==> config.mk <==
export PLATFORM = ihp-sg13g2
export DESIGN_NAME = reg_write_arbiter
export DESIGN_NICKNAME = d
export VERILOG_FILES = /design/src/rtl/reg_write_arbiter.sv
export SDC_FILE = /design/constraint.sdc
export NUM_CORES = 1
export LEC_CHECK = 0
export ABC_AREA = 1
export BUFFER_PORTS_ARGS = -buffer_cell sg13g2_buf_2
export CORE_AREA = 24 24 87 90
export DETAILED_ROUTE_END_ITERATION = 16
export DIE_AREA = 0 0 111 114
export GPL_TIMING_DRIVEN = 1
export PLACE_DENSITY = 0.72
export SLEW_MARGIN = 20
export SYNTH_ARGS = -nofsm -noshare
export SYNTH_HDL_FRONTEND = slang
export SYNTH_SLANG_ARGS = --single-unit
==> constraint.sdc <==
create_clock -name clk -period 1.7 [get_ports clk]
set_input_delay 0.17 -clock clk [delete_from_list [all_inputs] [get_ports clk]]
set_output_delay 0.17 -clock clk [all_outputs]
set_load 0.01 [all_outputs]
==> src/rtl/reg_write_arbiter.sv <==
// Round-robin arbiter granting four requesters write access to one shared register.
// Optional macro ARB_TIMEOUT_EN limits each grant to MAX_HOLD consecutive writes.
module reg_write_arbiter #(
    parameter int unsigned WIDTH    = 4,
    parameter int unsigned MAX_HOLD = 4
) (
    input  logic               clk,
    input  logic               reset,
    input  logic [3:0]         req,
    input  logic [4*WIDTH-1:0] din,
    input  logic               set,
    output logic [3:0]         gnt,
    output logic [1:0]         owner,
    output logic               busy,
    output logic [WIDTH-1:0]   q
);

    typedef enum logic {IDLE, GRANT} state_t;

    if (MAX_HOLD < 1 || MAX_HOLD > 15) begin : g_hold_range_check
        $error("MAX_HOLD must be in 1..15");
    end

    state_t           state, state_n;
    logic [1:0]       ptr, ptr_n, owner_n, winner;
    logic [3:0]       gnt_n;
    logic             busy_n;
    logic [WIDTH-1:0] q_n;
    logic [WIDTH-1:0] lane [4];
    logic             write, rel, do_grant;

`ifdef ARB_TIMEOUT_EN
    localparam logic [3:0] HOLD_MAX = 4'(MAX_HOLD);
    logic [3:0] hold_cnt, hold_n;
`endif

    // First set request bit searching ptr+1, ptr+2, ptr+3, ptr.
    function automatic logic [1:0] pick(input logic [3:0] r, input logic [1:0] p);
        logic [1:0] idx;
        pick = p;
        for (int k = 4; k >= 1; k--) begin
            idx = p + 2'(k);
            if (r[idx]) pick = idx;
        end
    endfunction

    always_comb begin
        for (int i = 0; i < 4; i++) lane[i] = din[i*WIDTH +: WIDTH];
    end

    always_comb begin
        state_n  = state;
        ptr_n    = ptr;
        owner_n  = owner;
        gnt_n    = gnt;
        busy_n   = busy;
        q_n      = q;
        winner   = pick(req, ptr);
        write    = 1'b0;
        rel      = 1'b0;
        do_grant = 1'b0;
`ifdef ARB_TIMEOUT_EN
        hold_n   = hold_cnt;
`endif
        case (state)
            IDLE: begin
                do_grant = |req;
            end
            GRANT: begin
                write = req[owner];
                if (write) begin
                    q_n = lane[owner];
`ifdef ARB_TIMEOUT_EN
                    hold_n = hold_cnt + 4'd1;
`endif
                end
`ifdef ARB_TIMEOUT_EN
                rel = !write || (hold_n == HOLD_MAX);
`else
                rel = !write;
`endif
                if (rel) begin
                    if (|req) begin
                        do_grant = 1'b1;
                    end else begin
                        state_n = IDLE;
                        gnt_n   = 4'b0000;
                        busy_n  = 1'b0;
                    end
                end
            end
            default: begin
                state_n = IDLE;
                gnt_n   = 4'b0000;
                busy_n  = 1'b0;
            end
        endcase

        if (do_grant) begin
            state_n = GRANT;
            ptr_n   = winner;
            owner_n = winner;
            gnt_n   = 4'b0001 << winner;
            busy_n  = 1'b1;
`ifdef ARB_TIMEOUT_EN
            hold_n  = 4'd0;
`endif
        end

        // Preset wins over a same-edge write.
        if (set) q_n = '1;
    end

    always_ff @(posedge clk) begin
        if (!reset) begin
            state    <= IDLE;
            ptr      <= 2'd3;
            owner    <= 2'd0;
            gnt      <= 4'b0000;
            busy     <= 1'b0;
            q        <= '0;
`ifdef ARB_TIMEOUT_EN
            hold_cnt <= 4'd0;
`endif
        end else begin
            state    <= state_n;
            ptr      <= ptr_n;
            owner    <= owner_n;
            gnt      <= gnt_n;
            busy     <= busy_n;
            q        <= q_n;
`ifdef ARB_TIMEOUT_EN
            hold_cnt <= hold_n;
`endif
        end
    end

endmodule

# Word-level counts from Yosys, hierarchy flattened
# Cells that the tools add are included.
# word_totals
ff_bits	14
inputBits	23
# op_classes
n_addsub	3
magnitude_cmp	5
eq_ne	2
shifts	1
muxes	31
n_bitwise	2
n_reduce_logical	6
# op_table
op	count
4-bit two-way mux	9
1-bit two-way mux	13
2-bit by 3-bit < comparator with 1-bit output, second input constant	4
1-bit binary-select mux with 2-bit select	4
4-bit binary-select mux with 2-bit select	1
2-bit two-way mux	3
2-bit nonzero test	3
2-bit adder, second input constant	2
2-bit != test, second input constant	2
4-bit OR reduction	1
1-bit by 2-bit left shift with 4-bit output, first input constant	1
3-bit >= comparator, second input constant	1
2-bit inverter with 3-bit output	1
3-bit AND reduction	1
2-bit by 1-bit adder with 2-bit output, second input constant	1
1-bit case mux with 2 select lines	1
2-bit AND reduction	1
1-bit inverter	1

# Longest topological paths before layout
# Gate-level depths: netlist (run 1).
# logic_depth
ltp_word	8
depth_mapped	10
mapped_depth_nobuf	10

# Least setup slack after synthesis (run 1)
# Ideal clock, no wire load.
# synth_timing
path_type	register to register
startpoint	register owner[1]
endpoint	register gnt[2]
setup_time_ps	126
t_arrival_ps	933
t_required_ps	1574
path_slack_ps	641
stages_incl_launch_ff	11
synth_period_minus_slack_ps	1059
cell_sequence	dfrbpq_1 > inv_1 > a21oi_1 > o21ai_1 > nand3_1 > inv_2 > nor2_2 > inv_2 > nor2_2 > nand2_1 > a21oi_1
# synth_via
elab_chain_cells	6
elab_cells_between_ends	9
cone_classes	2 x eq/ne; 5 x mux; 2 x reduce/logical
# synth_lines
element	line_no	text
from (decl)	13	output logic [1:0] owner,
from (signal assigned)	128	owner <= owner_n;
1-bit binary-select mux with 2-bit select *	70	write = req[owner];
1-bit two-way mux (implied by the code) *	70	
1-bit two-way mux	82	if (rel) begin
1-bit case mux with 2 select lines	65	case (state)
2-bit != test (no source line) or 2-bit nonzero test (tied branches)	--	
3-bit AND reduction (no source line)	--	
to (signal assigned)	129	gnt <= gnt_n;
to (decl)	12	output logic [3:0] gnt,
# Mark *: on every way between the ends. The rest lies on a longest branch, timed or not. The select of a mux whose other input is x is not followed.
# A chain may end at the register's enable or synchronous reset.

# Final worst setup path (run 1)
# layout_timing
startpoint	register ptr[0]
endpoint	register owner[0]
# layout_via
elab_chain_cells	6
elab_cells_between_ends	12
cone_classes	3 x add/sub; 9 x mux
# layout_lines
element	line_no	text
from (decl)	25	logic [1:0] ptr, ptr_n, owner_n, winner;
from (signal assigned)	127	ptr <= ptr_n;
2-bit adder	42	idx = p + 2'(k);
1-bit binary-select mux with 2-bit select	43	if (r[idx]) pick = idx;
1-bit two-way mux (implied by the code)	43	
2-bit two-way mux (2 in series)	43	
2-bit two-way mux *	43	
# Marks and branches as above.

==> results.txt, run 1 <==
Tap cells: 0
CP Class: reg -> reg
CP most frequent cell: nand2_1
Fillers: 233
Post-synth top cells: 36 x nand2_1, 25 x a21oi_1, 21 x nor2_1
Core area: 0.003803 mm²
Residual DRC: 0
RSZ-0062 raised after global routing: no
Netlist cell types: 20
Final Cycle Share: 75.25%
Max-cap violation count: 0
Area grow syn2layout: 21.95%
Post-CTS Setup Bufs: 0
First-pass DRT Iterations: 4
Ys Warns: 1
Average size of a mapped cell: 12.09 µm²
Routed Wire Length: 3889 µm
# resized after CTS: 0
Setup_tns: 0 ns
WHS: 0.1431 ns
Startpoint Class: register
Critical path arrival: 1.34 ns
Share of cells above drive strength 1: 20.60%
Worst EP required: 1.76 ns
HP Class: in -> reg
Worst clock skew: 0.003723 ns
Worst-Skew Late Latency: 0.17 ns
Largest net degree at the start of global routing: 9
Total CTS buffers: 3
WL/cell: 19.54 µm
Vias in the first global route: 1058
GRT overflow: 0
Initial antenna violation count: 0
Crit path max fanout: 7
Worst path cell trace: buf_1 > xor2_1 > nand2_1 > nand2_1 > nand2_1 > nand3_1 > nand2_1 > nand2_1 > a21oi_1
I/O Buffers: 33
Initial Util: 47.38%
Layout Nets: 224
Vias/cell: 5.302
Worst-Margin Slew: 0.2824 ns
Final setup viols: 0
Reg clk slew, reported paths: 0.08 ns
I/O pin count: 34
Max_slew headroom: 88.74%
Initial DRC Count: 63
Number of inserted diodes: 0
Power per cell area: 592.4 mW/mm²
Die Wd: 111 µm
Sequential power share: 48.4%
Max frequency: 781.7 MHz
Gate power share: 44.0%
Total Die Area: 0.01265 mm²
Worst path max stage delay: 0.25 ns
Pleak: 0.1061 µW
Cell family with most CP delay: simple AND/OR/NAND/NOR gates
P_int: 832.9 µW
H-tree depth: 1
Mapped Area: 0.001802 mm²
Sequential fraction of the synthesis area: 38.07%
DR vias: 1055
Area contributors post-synth: dfrbpq_1 38%, nand2_1 15%, a21oi_1 13%, nor2_1 8.5%, inv_1 4.8%
CTS Sinks: 14
CP bufs+invs: 1
Sw Pwr: 468.6 µW
Yosys top cell area share: 38.07%
Slowest cell on crit path: dfrbpq_1
Dominant synthesized flop cell: dfrbpq_1
Total GRT Usage: 4.363%
Fin. max-slew vios: 0
Die height: 114 µm
Detail Route Antenna Nets: 0
First-pass GRT wire length: 6120 µm
Maximum vdd ir drop: 0.003953 V
Clock Path Buffers: 2
Clock share of power: 7.6%
Final hold violations: 0
Hold Buf Count CTS: 0
Routability congestion estimate from global placement: 0.5447
CP Capture Type: register
Status: complete, no violations
Min Clock Period, post-route: 1.279 ns
Clk root buf: buf_2
Synthesized flop and latch total: 14
Sw Ratio: 36.00%
Most common cell in the synthesized netlist: nand2_1
Cell taking the most area after synthesis: dfrbpq_1
CTS tree: done
Max-fanout violation count: 0
HPWL after detailed placement: 3402 µm
Site Rows: 16
Syn Inst Count: 149
==> metal layers <==
metal	vias up	track usage (%)	share of wire (%)	wire length, µm
Metal5	-	0	0	0
Metal3	17	7.360	47	1821
Metal1	576	-	-	-
Metal2	462	10.49	52	2010
Metal4	0	0	1.5	57
==> power by group through the flow <==
| stage | registers (µW) | logic [µW] | clock network, µW |
|---|---|---|---|
| 3_3_place_gp | 638 | 558 | 0 |
| 4_1_cts | 629 | 575 | 101 |
| 5_1_grt | 638 | 659 | 112 |
| 2_1_floorplan | 646 | 407 | 0 |
| 3_5_place_dp | 640 | 571 | 0 |
| 6_report | 630 | 572 | 99.4 |
==> through the flow <==
step / instance area [µm²] / total power (µW) / std cells / setup WS, ns / utilization [%]
after detailed placement: 2170 / 1211 / 196 / 0.4669 / 57.06
after floorplan: 1896 / 1053 / 162 / 0.6411 / -
after global routing: 2197 / 1409 / 199 / 0.2454 / 57.78
final: 2197 / 1302 / 199 / 0.4208 / 57.78
after global placement: 2170 / 1196 / 196 / 0.5102 / 57.06
after CTS: 2197 / 1305 / 199 / 0.4455 / 57.78
==> registers in the layout (all words and copies together), names as in the netlist <==
signal / flops
busy: 1
gnt: 4
owner: 2
q: 4
ptr: 2
state: 1
==> placed cells by master (no fill, tap or decap) <==
cell      Yosys  final
a22oi_1       1      1
nand2_1      36     36
nor2_2        2      2
xor2_1        1      1
a21oi_2       1      1
tiehi         1     14
inv_1        16     16
nand3_1       8      8
a21oi_1      25     25
nor4_1        1      1
nand2b_1      3      3
dfrbpq_1     14     14
inv_2         2      2
o21ai_1       9      9
nor3_1        2      2
xnor2_1       1      1
buf_1         2      5
nor2_1       21     21
buf_2         0     36
mux2_1        1      1
==> cell type report <==
cell class | instances | area [µm²] | area share, %
Multi-Input combinational cell | 112 | 945.3 | 43.02
Timing Repair Buffer | 38 | 335.7 | 15.28
Tie cell | 14 | 101.6 | 4.624
Clock buffer | 3 | 27.22 | 1.239
Inverter | 18 | 101.6 | 4.624
Sequential cell | 14 | 685.8 | 31.21
==> final timing paths <==
path / startpoint / endpoint / cells past startpoint / slack [ns]
min reg2reg: gnt[2] / gnt[2] / 2 / 0.31
min: reset / ptr[1] / 2 / 0.14
max reg2reg: ptr[0] / owner[0] / 9 / 0.42
max: ptr[0] / owner[0] / 9 / 0.42
==> cell families (layout without fill, tap and decap cells) <==
group / count (synthesis) / after routing / share of synthesized area (%)
XOR/XNOR: 2 / 2 / 1.611
buffers and inverters: 22 / 59 / 9.064
flip-flops: 14 / 14 / 38.07
AND/OR/NAND/NOR: 73 / 73 / 31.32
multiplexers: 1 / 1 / 1.007
other: 1 / 14 / 0.4028
AO/OA/AOI/OAI: 36 / 36 / 18.53
No activity file was read; power rests on OpenSTA's default activity.
==> run 2: changes to the inputs <==
==> constraint.sdc (replaced) <==
create_clock -name clk -period 1.3 [get_ports clk]
set_input_delay 0.13 -clock clk [delete_from_list [all_inputs] [get_ports clk]]
set_output_delay 0.13 -clock clk [all_outputs]
set_load 0.01 [all_outputs]
==> run 2 against run 1 <==
Net effect: routed wire length up 4.1%; global-route usage grew 0.16 points; die area did not move; largest power group unchanged.
==> results.txt, run 2 (same netlist as run 1, synthesis figures left out) <==
Site Rows: 16 (unchanged)
HPWL after detailed placement: 3471 µm (was 3402 µm)
Number of inserted diodes: 0 (unchanged)
Vias in the first global route: 1073 (was 1058)
Maximum vdd ir drop: 0.01310 V (was 0.003953 V)
Power per cell area: 781.6 mW/mm² (was 592.4 mW/mm²)
Total Die Area: 0.01265 mm² (unchanged)
Clock share of power: 7.4% (was 7.6%)
Post-CTS Setup Bufs: 0 (unchanged)
CTS Sinks: 14 (unchanged)
Sw Pwr: 632.3 µW (was 468.6 µW)
Min-delay src: reset (unchanged)
Worst path max stage delay: 0.22 ns (was 0.25 ns)
Reg clk slew, reported paths: 0.08 ns (about the same)
Core area: 0.003803 mm² (unchanged)
Overall Power: 1747 µW (was 1302 µW)
Min Clock Period, post-route: 1.170 ns (was 1.279 ns)
Initial antenna violation count: 0 (unchanged)
Max_slew headroom: 88.76% (was 88.74%)
CP Class: reg -> reg (unchanged)
Final setup viols: 0 (unchanged)
Max frequency: 854.9 MHz (was 781.7 MHz)
Worst-Margin Slew: 0.2819 ns (was 0.2824 ns)
Total GRT Usage: 4.528% (was 4.363%)
GRT overflow: 0 (unchanged)
Die Wd: 111 µm (unchanged)
Vias/cell: 5.203 (was 5.302)
Sequential power share: 47.2% (was 48.4%)
Setup WS post-layout: 0.1303 ns (was 0.4208 ns)
Total CTS buffers: 3 (unchanged)
Routability congestion estimate from global placement: 0.5425 (was 0.5447)
Share of cells above drive strength 1: 22.77% (was 20.60%)
Final hold violations: 0 (unchanged)
Worst path cell trace: buf_4 > nand2_1 > nand2_1 > o21ai_1 > nand2_1 > a21oi_1 > nand3_1 > a21oi_1 (was buf_1 > xor2_1 > nand2_1 > nand2_1 > nand2_1 > nand3_1 > nand2_1 > nand2_1 > a21oi_1)
I/O pin count: 34 (unchanged)
Most frequent cells in the layout: 36 x buf_2, 35 x nand2_1, 25 x a21oi_1 (was 36 x nand2_1, 36 x buf_2, 25 x a21oi_1)
Worst EP required: 1.35 ns (was 1.76 ns)
Layout Nets: 227 (was 224)
Initial Util: 47.38% (unchanged)
Total placed cells including tap cells: 199 (was 196)
Largest net degree at the start of global routing: 9 (unchanged)
Slowest cell on crit path: dfrbpq_2 (was dfrbpq_1)
Sw Ratio: 36.19% (was 36.00%)
Initial DRC Count: 81 (was 63)
Most common cell after layout, fill and taps aside: buf_2
WL/cell: 20.04 µm (was 19.54 µm)
Cell family with most CP delay: simple AND/OR/NAND/NOR gates (unchanged)
Max-cap violation count: 0 (unchanged)
Crit path max fanout: 8 (was 7)
Worst-Skew Late Latency: 0.18 ns (was 0.17 ns)
Routed Wire Length: 4049 µm (was 3889 µm)
CP bufs+invs: 1 (unchanged)
Largest registers: gnt (4), q (4) (unchanged)
Die height: 114 µm (unchanged)
Startpoint Class: register (unchanged)
Clk root buf: buf_2 (unchanged)
Critical path arrival: 1.22 ns (was 1.34 ns)
Status: complete, no violations (unchanged)
P_int: 1115 µW (was 832.9 µW)
Clock Path Buffers: 2 (unchanged)
Place WS: 0.08908 ns (was 0.4669 ns)
HP Class: in -> reg (unchanged)
CP most frequent cell: nand2_1 (unchanged)
I/O Buffers: 33 (unchanged)
First-pass DRT Iterations: 4 (unchanged)
Fillers: 241 (was 233)
First-pass GRT wire length: 6472 µm (was 6120 µm)
Tap cells: 0 (unchanged)
CP Capture Type: register (unchanged)
H-tree depth: 1 (unchanged)
Fin. max-slew vios: 0 (unchanged)
CTS tree: done (unchanged)
Final Cycle Share: 89.98% (was 75.25%)
Worst r2r src: ptr[0] (unchanged)
RSZ-0062 raised after global routing: no (unchanged)
Gate power share: 45.4% (was 44.0%)
Max-fanout violation count: 0 (unchanged)
Setup_tns: 0 ns (unchanged)
Worst clock skew: 0.01011 ns (was 0.003723 ns)
Area grow syn2layout: 24.07% (was 21.95%)
Util after Layout: 58.78% (was 57.78%)
DR vias: 1051 (was 1055)
Pleak: 0.1042 µW (was 0.1061 µW)
Residual DRC: 0 (unchanged)
Detail Route Antenna Nets: 0 (unchanged)
Worst setup path start: ptr[0] (unchanged)
Final cell count without fillers: 202 (was 199)
[run 2: through the flow]
stage               instance area, µm²  hold WS (ns)
floorplan                         1896        0.2147
global placement                  2192        0.2879
detailed placement                2192        0.2973
CTS                               2219        0.1054
global route                      2235        0.1024
finish                            2235        0.1066
[run 2: cell type report]
type	count	area (µm²)	area share, %
Tie cell	14	101.6	4.545
Multi-Input combinational cell	112	948.9	42.45
Timing Repair Buffer	41	364.7	16.31
Inverter	18	103.4	4.627
Sequential cell	14	689.5	30.84
Clock buffer	3	27.22	1.218
[run 2: per-layer routing]
metal	vias up	routed length (µm)	GRT usage, %
Metal5	-	0	0
Metal4	0	58	0
Metal3	18	1897	7.673
Metal2	446	2092	10.84
Metal1	587	-	-
[run 2: power by group through the flow]
stage	registers, µW	clock network (µW)	logic, µW
2_1_floorplan	845	0	532
3_3_place_gp	823	0	753
3_5_place_dp	830	0	769
4_1_cts	817	134	775
5_1_grt	837	148	910
6_report	825	129	793
[run 2: repair_timing]
action                                 4_1_cts  5_1_grt
gates resized for setup                      0        6
setup endpoints to repair                    0        8
hold buffers                                 0        0
endpoints found under the hold margin        0        0
[run 2: final timing paths]
| check | end | slack, ns | depth (start not counted) |
|---|---|---|---|
| worst max-delay path | gnt[0] | 0.13 | 8 |
| worst min-delay path | ptr[1] | 0.11 | 2 |
| worst max register to register | gnt[0] | 0.13 | 8 |
| worst min register to register | q[1] | 0.31 | 2 |
==> run 3: changes to the inputs <==
--- a/config.mk
+++ b/config.mk
@@ -7,11 +7,12 @@
 export LEC_CHECK = 0
 export ABC_AREA = 1
 export BUFFER_PORTS_ARGS = -buffer_cell sg13g2_buf_2
-export CORE_AREA = 24 24 87 90
+export CORE_MARGIN = 24
+export CORE_UTILIZATION = 45
 export DETAILED_ROUTE_END_ITERATION = 16
-export DIE_AREA = 0 0 111 114
 export GPL_TIMING_DRIVEN = 1
-export PLACE_DENSITY = 0.72
+export PLACE_DENSITY = 0.71
+export RECOVER_POWER = 25
 export SLEW_MARGIN = 20
 export SYNTH_ARGS = -nofsm -noshare
 export SYNTH_HDL_FRONTEND = slang
==> run 3 against run 2 <==
Net effect: fmax is 0.51% higher; critical path depth stayed put; non-clock buffer count unchanged; total power down 1.5%; highest routed layer unchanged; cell count unchanged; core utilization fell by 0.48 points; routed wire length fell by 3.2%; via count is 0.86% higher; first-iteration DRC count is 26% lower; sequential share of layout area rose by 0.17 points.
==> results.txt, run 3 (same netlist as run 1, synthesis figures left out) <==
Status: complete, no violations (unchanged)
CP Capture Type: register (unchanged)
First-pass DRT Iterations: 4 (unchanged)
Die height: 111.3 µm (was 114 µm)
Total Die Area: 0.01238 mm² (was 0.01265 mm²)
Vias/cell: 5.248 (was 5.203)
Crit Reg-Reg Endpoint: gnt[1] (was gnt[0])
First-pass GRT wire length: 6249 µm (was 6472 µm)
Startpoint Class: register (unchanged)
Max_slew headroom: 89.27% (was 88.76%)
Final hold violations: 0 (unchanged)
Area grow syn2layout: 23.06% (was 24.07%)
Util after Layout: 58.30% (was 58.78%)
Min Clock Period, post-route: 1.164 ns (was 1.170 ns)
Reg clk slew, reported paths: 0.07 ns (was 0.08 ns)
GR peak layer: Metal2 (unchanged)
Worst EP required: 1.35 ns (about the same)
Clk root buf: buf_2 (unchanged)
I/O Buffers: 33 (unchanged)
Vias in the first global route: 1051 (was 1073)
Largest registers: gnt (4), q (4) (unchanged)
Crit path max fanout: 7 (was 8)
I/O pin count: 34 (unchanged)
Worst-Skew Late Latency: 0.17 ns (was 0.18 ns)
Grt Metal4 use: 0% (unchanged)
Max frequency: 859.3 MHz (was 854.9 MHz)
Residual DRC: 0 (unchanged)
Reg2reg path depth: 8 (unchanged)
H-tree depth: 1 (unchanged)
HPWL after detailed placement: 3384 µm (was 3471 µm)
CTS tree: done (unchanged)
Worst clock skew: 0.005040 ns (was 0.01011 ns)
Fillers: 240 (was 241)
Final Cycle Share: 89.52% (was 89.98%)
Layout Nets: 227 (unchanged)
Clock Path Buffers: 2 (unchanged)
WL/cell: 19.41 µm (was 20.04 µm)
GR Util Metal3: 7.162% (was 7.673%)
Setup_tns: 0 ns (unchanged)
Core area: 0.003803 mm² (unchanged)
Area of the multi-input gates: 948.9 µm² (unchanged)
Max-cap violation count: 0 (unchanged)
Most common cell after layout, fill and taps aside: nand2_1 (was buf_2)
Final setup viols: 0 (unchanged)
Reg area: 687.7 µm² (was 689.5 µm²)
Initial Util: 47.38% (unchanged)
Critical path arrival: 1.21 ns (was 1.22 ns)
Detail Route Antenna Nets: 0 (unchanged)
DR vias: 1060 (was 1051)
Die Wd: 111.3 µm (was 111 µm)
CP Class: reg -> reg (unchanged)
Largest net degree at the start of global routing: 9 (unchanged)
CTS Sinks: 14 (unchanged)
Tap cells: 0 (unchanged)
Pleak: 0.1035 µW (was 0.1042 µW)
Site Rows: 16 (unchanged)
Worst-Margin Slew: 0.2690 ns (was 0.2819 ns)
HP Class: in -> reg (unchanged)
Hold depth: 2 (unchanged)
Number of inserted diodes: 0 (unchanged)
GR Util Metal2: 11.53% (was 10.84%)
Worst r2r src: ptr[0] (unchanged)
Total CTS buffers: 3 (unchanged)
RSZ-0062 raised after global routing: no (unchanged)
Overall Power: 1720 µW (was 1747 µW)
Routed Wire Length: 3921 µm (was 4049 µm)
Hold Path End: ptr[1] (unchanged)
Initial DRC Count: 60 (was 81)
Fin. max-slew vios: 0 (unchanged)
Maximum vdd ir drop: 0.008073 V (was 0.01310 V)
Routability congestion estimate from global placement: 0.5335 (was 0.5425)
Min-delay src: reset (unchanged)
Initial antenna violation count: 0 (unchanged)
Total GRT Usage: 4.543% (was 4.528%)
Max-fanout violation count: 0 (unchanged)
Most frequent cells in the layout: 35 x nand2_1, 31 x buf_2, 25 x a21oi_1 (was 36 x buf_2, 35 x nand2_1, 25 x a21oi_1)
GRT overflow: 0 (unchanged)
Power per cell area: 775.9 mW/mm² (was 781.6 mW/mm²)
Setup slack, reg-to-reg: 0.14 ns (was 0.13 ns)
Share of cells above drive strength 1: 19.31% (was 22.77%)
-- run 3: cell types whose count changed in the layout (fill, tap and decap cells not counted) --
cell | previous run | this run
buf_2 | 36 | 31
buf_1 | 7 | 13
dfrbpq_1 | 12 | 13
dfrbpq_2 | 2 | 1
buf_4 | 1 | 0
-- run 3: stage by stage --
| step | setup slack [ns] | hold slack (ns) | instance area, µm² | instances |
|---|---|---|---|---|
| floorplan | 0.2411 | 0.2147 | 1896 | 162 |
| global placement | 0.1518 | 0.2908 | 2192 | 199 |
| detailed placement | 0.1278 | 0.2996 | 2192 | 199 |
| CTS | 0.07650 | 0.1104 | 2219 | 202 |
| global route | 0.005593 | 0.1147 | 2217 | 202 |
| finish | 0.1362 | 0.1178 | 2217 | 202 |
-- run 3: repair_timing --
item                                   CTS  global route
endpoints found under the hold margin    0             0
setup endpoints to repair                0             5
setup buffers                            0             0
gates resized for setup                  0             4
hold buffers                             0             0
-- run 3: area by class of cell --
cell class / instances / area share (%)
sequential: 14 / 31.01
clock buffer: 3 / 1.227
tie: 14 / 4.583
multi-input combinational: 112 / 42.80
timing repair buffer: 41 / 15.71
inverter: 18 / 4.664
-- run 3: worst max-delay path by stage --
stage,startpoint,to,slack (ns),cells after the start
global placement,ptr[0],gnt[1],0.15,9
finish,ptr[0],gnt[1],0.14,8
CTS,ptr[0],gnt[1],0.08,11
floorplan,owner[1],gnt[2],0.24,10
global route,ptr[0],gnt[1],0.006,11
detailed placement,ptr[0],gnt[1],0.13,11
-- run 3: critical path, stage by stage, from the launching register on --
cell and delay, ns:
dfrbpq_2 0.22, buf_2 0.11, nand2_1 0.05, nand2_1 0.09, o21ai_1 0.11, nand2_1 0.07
a21oi_1 0.16, nand3_1 0.14, a21oi_1 0.09
-- run 3: per-layer routing --
metal | share of wire, % | wire length, µm
Metal2 | 52 | 2024
Metal3 | 46 | 1818
Metal4 | 2.0 | 78
Metal5 | 0 | 0
-- run 3: where the power goes --
part | switching (µW) | internal (µW)
logic | 475 | 295
registers | 65.5 | 758
clock network | 80.3 | 46.4
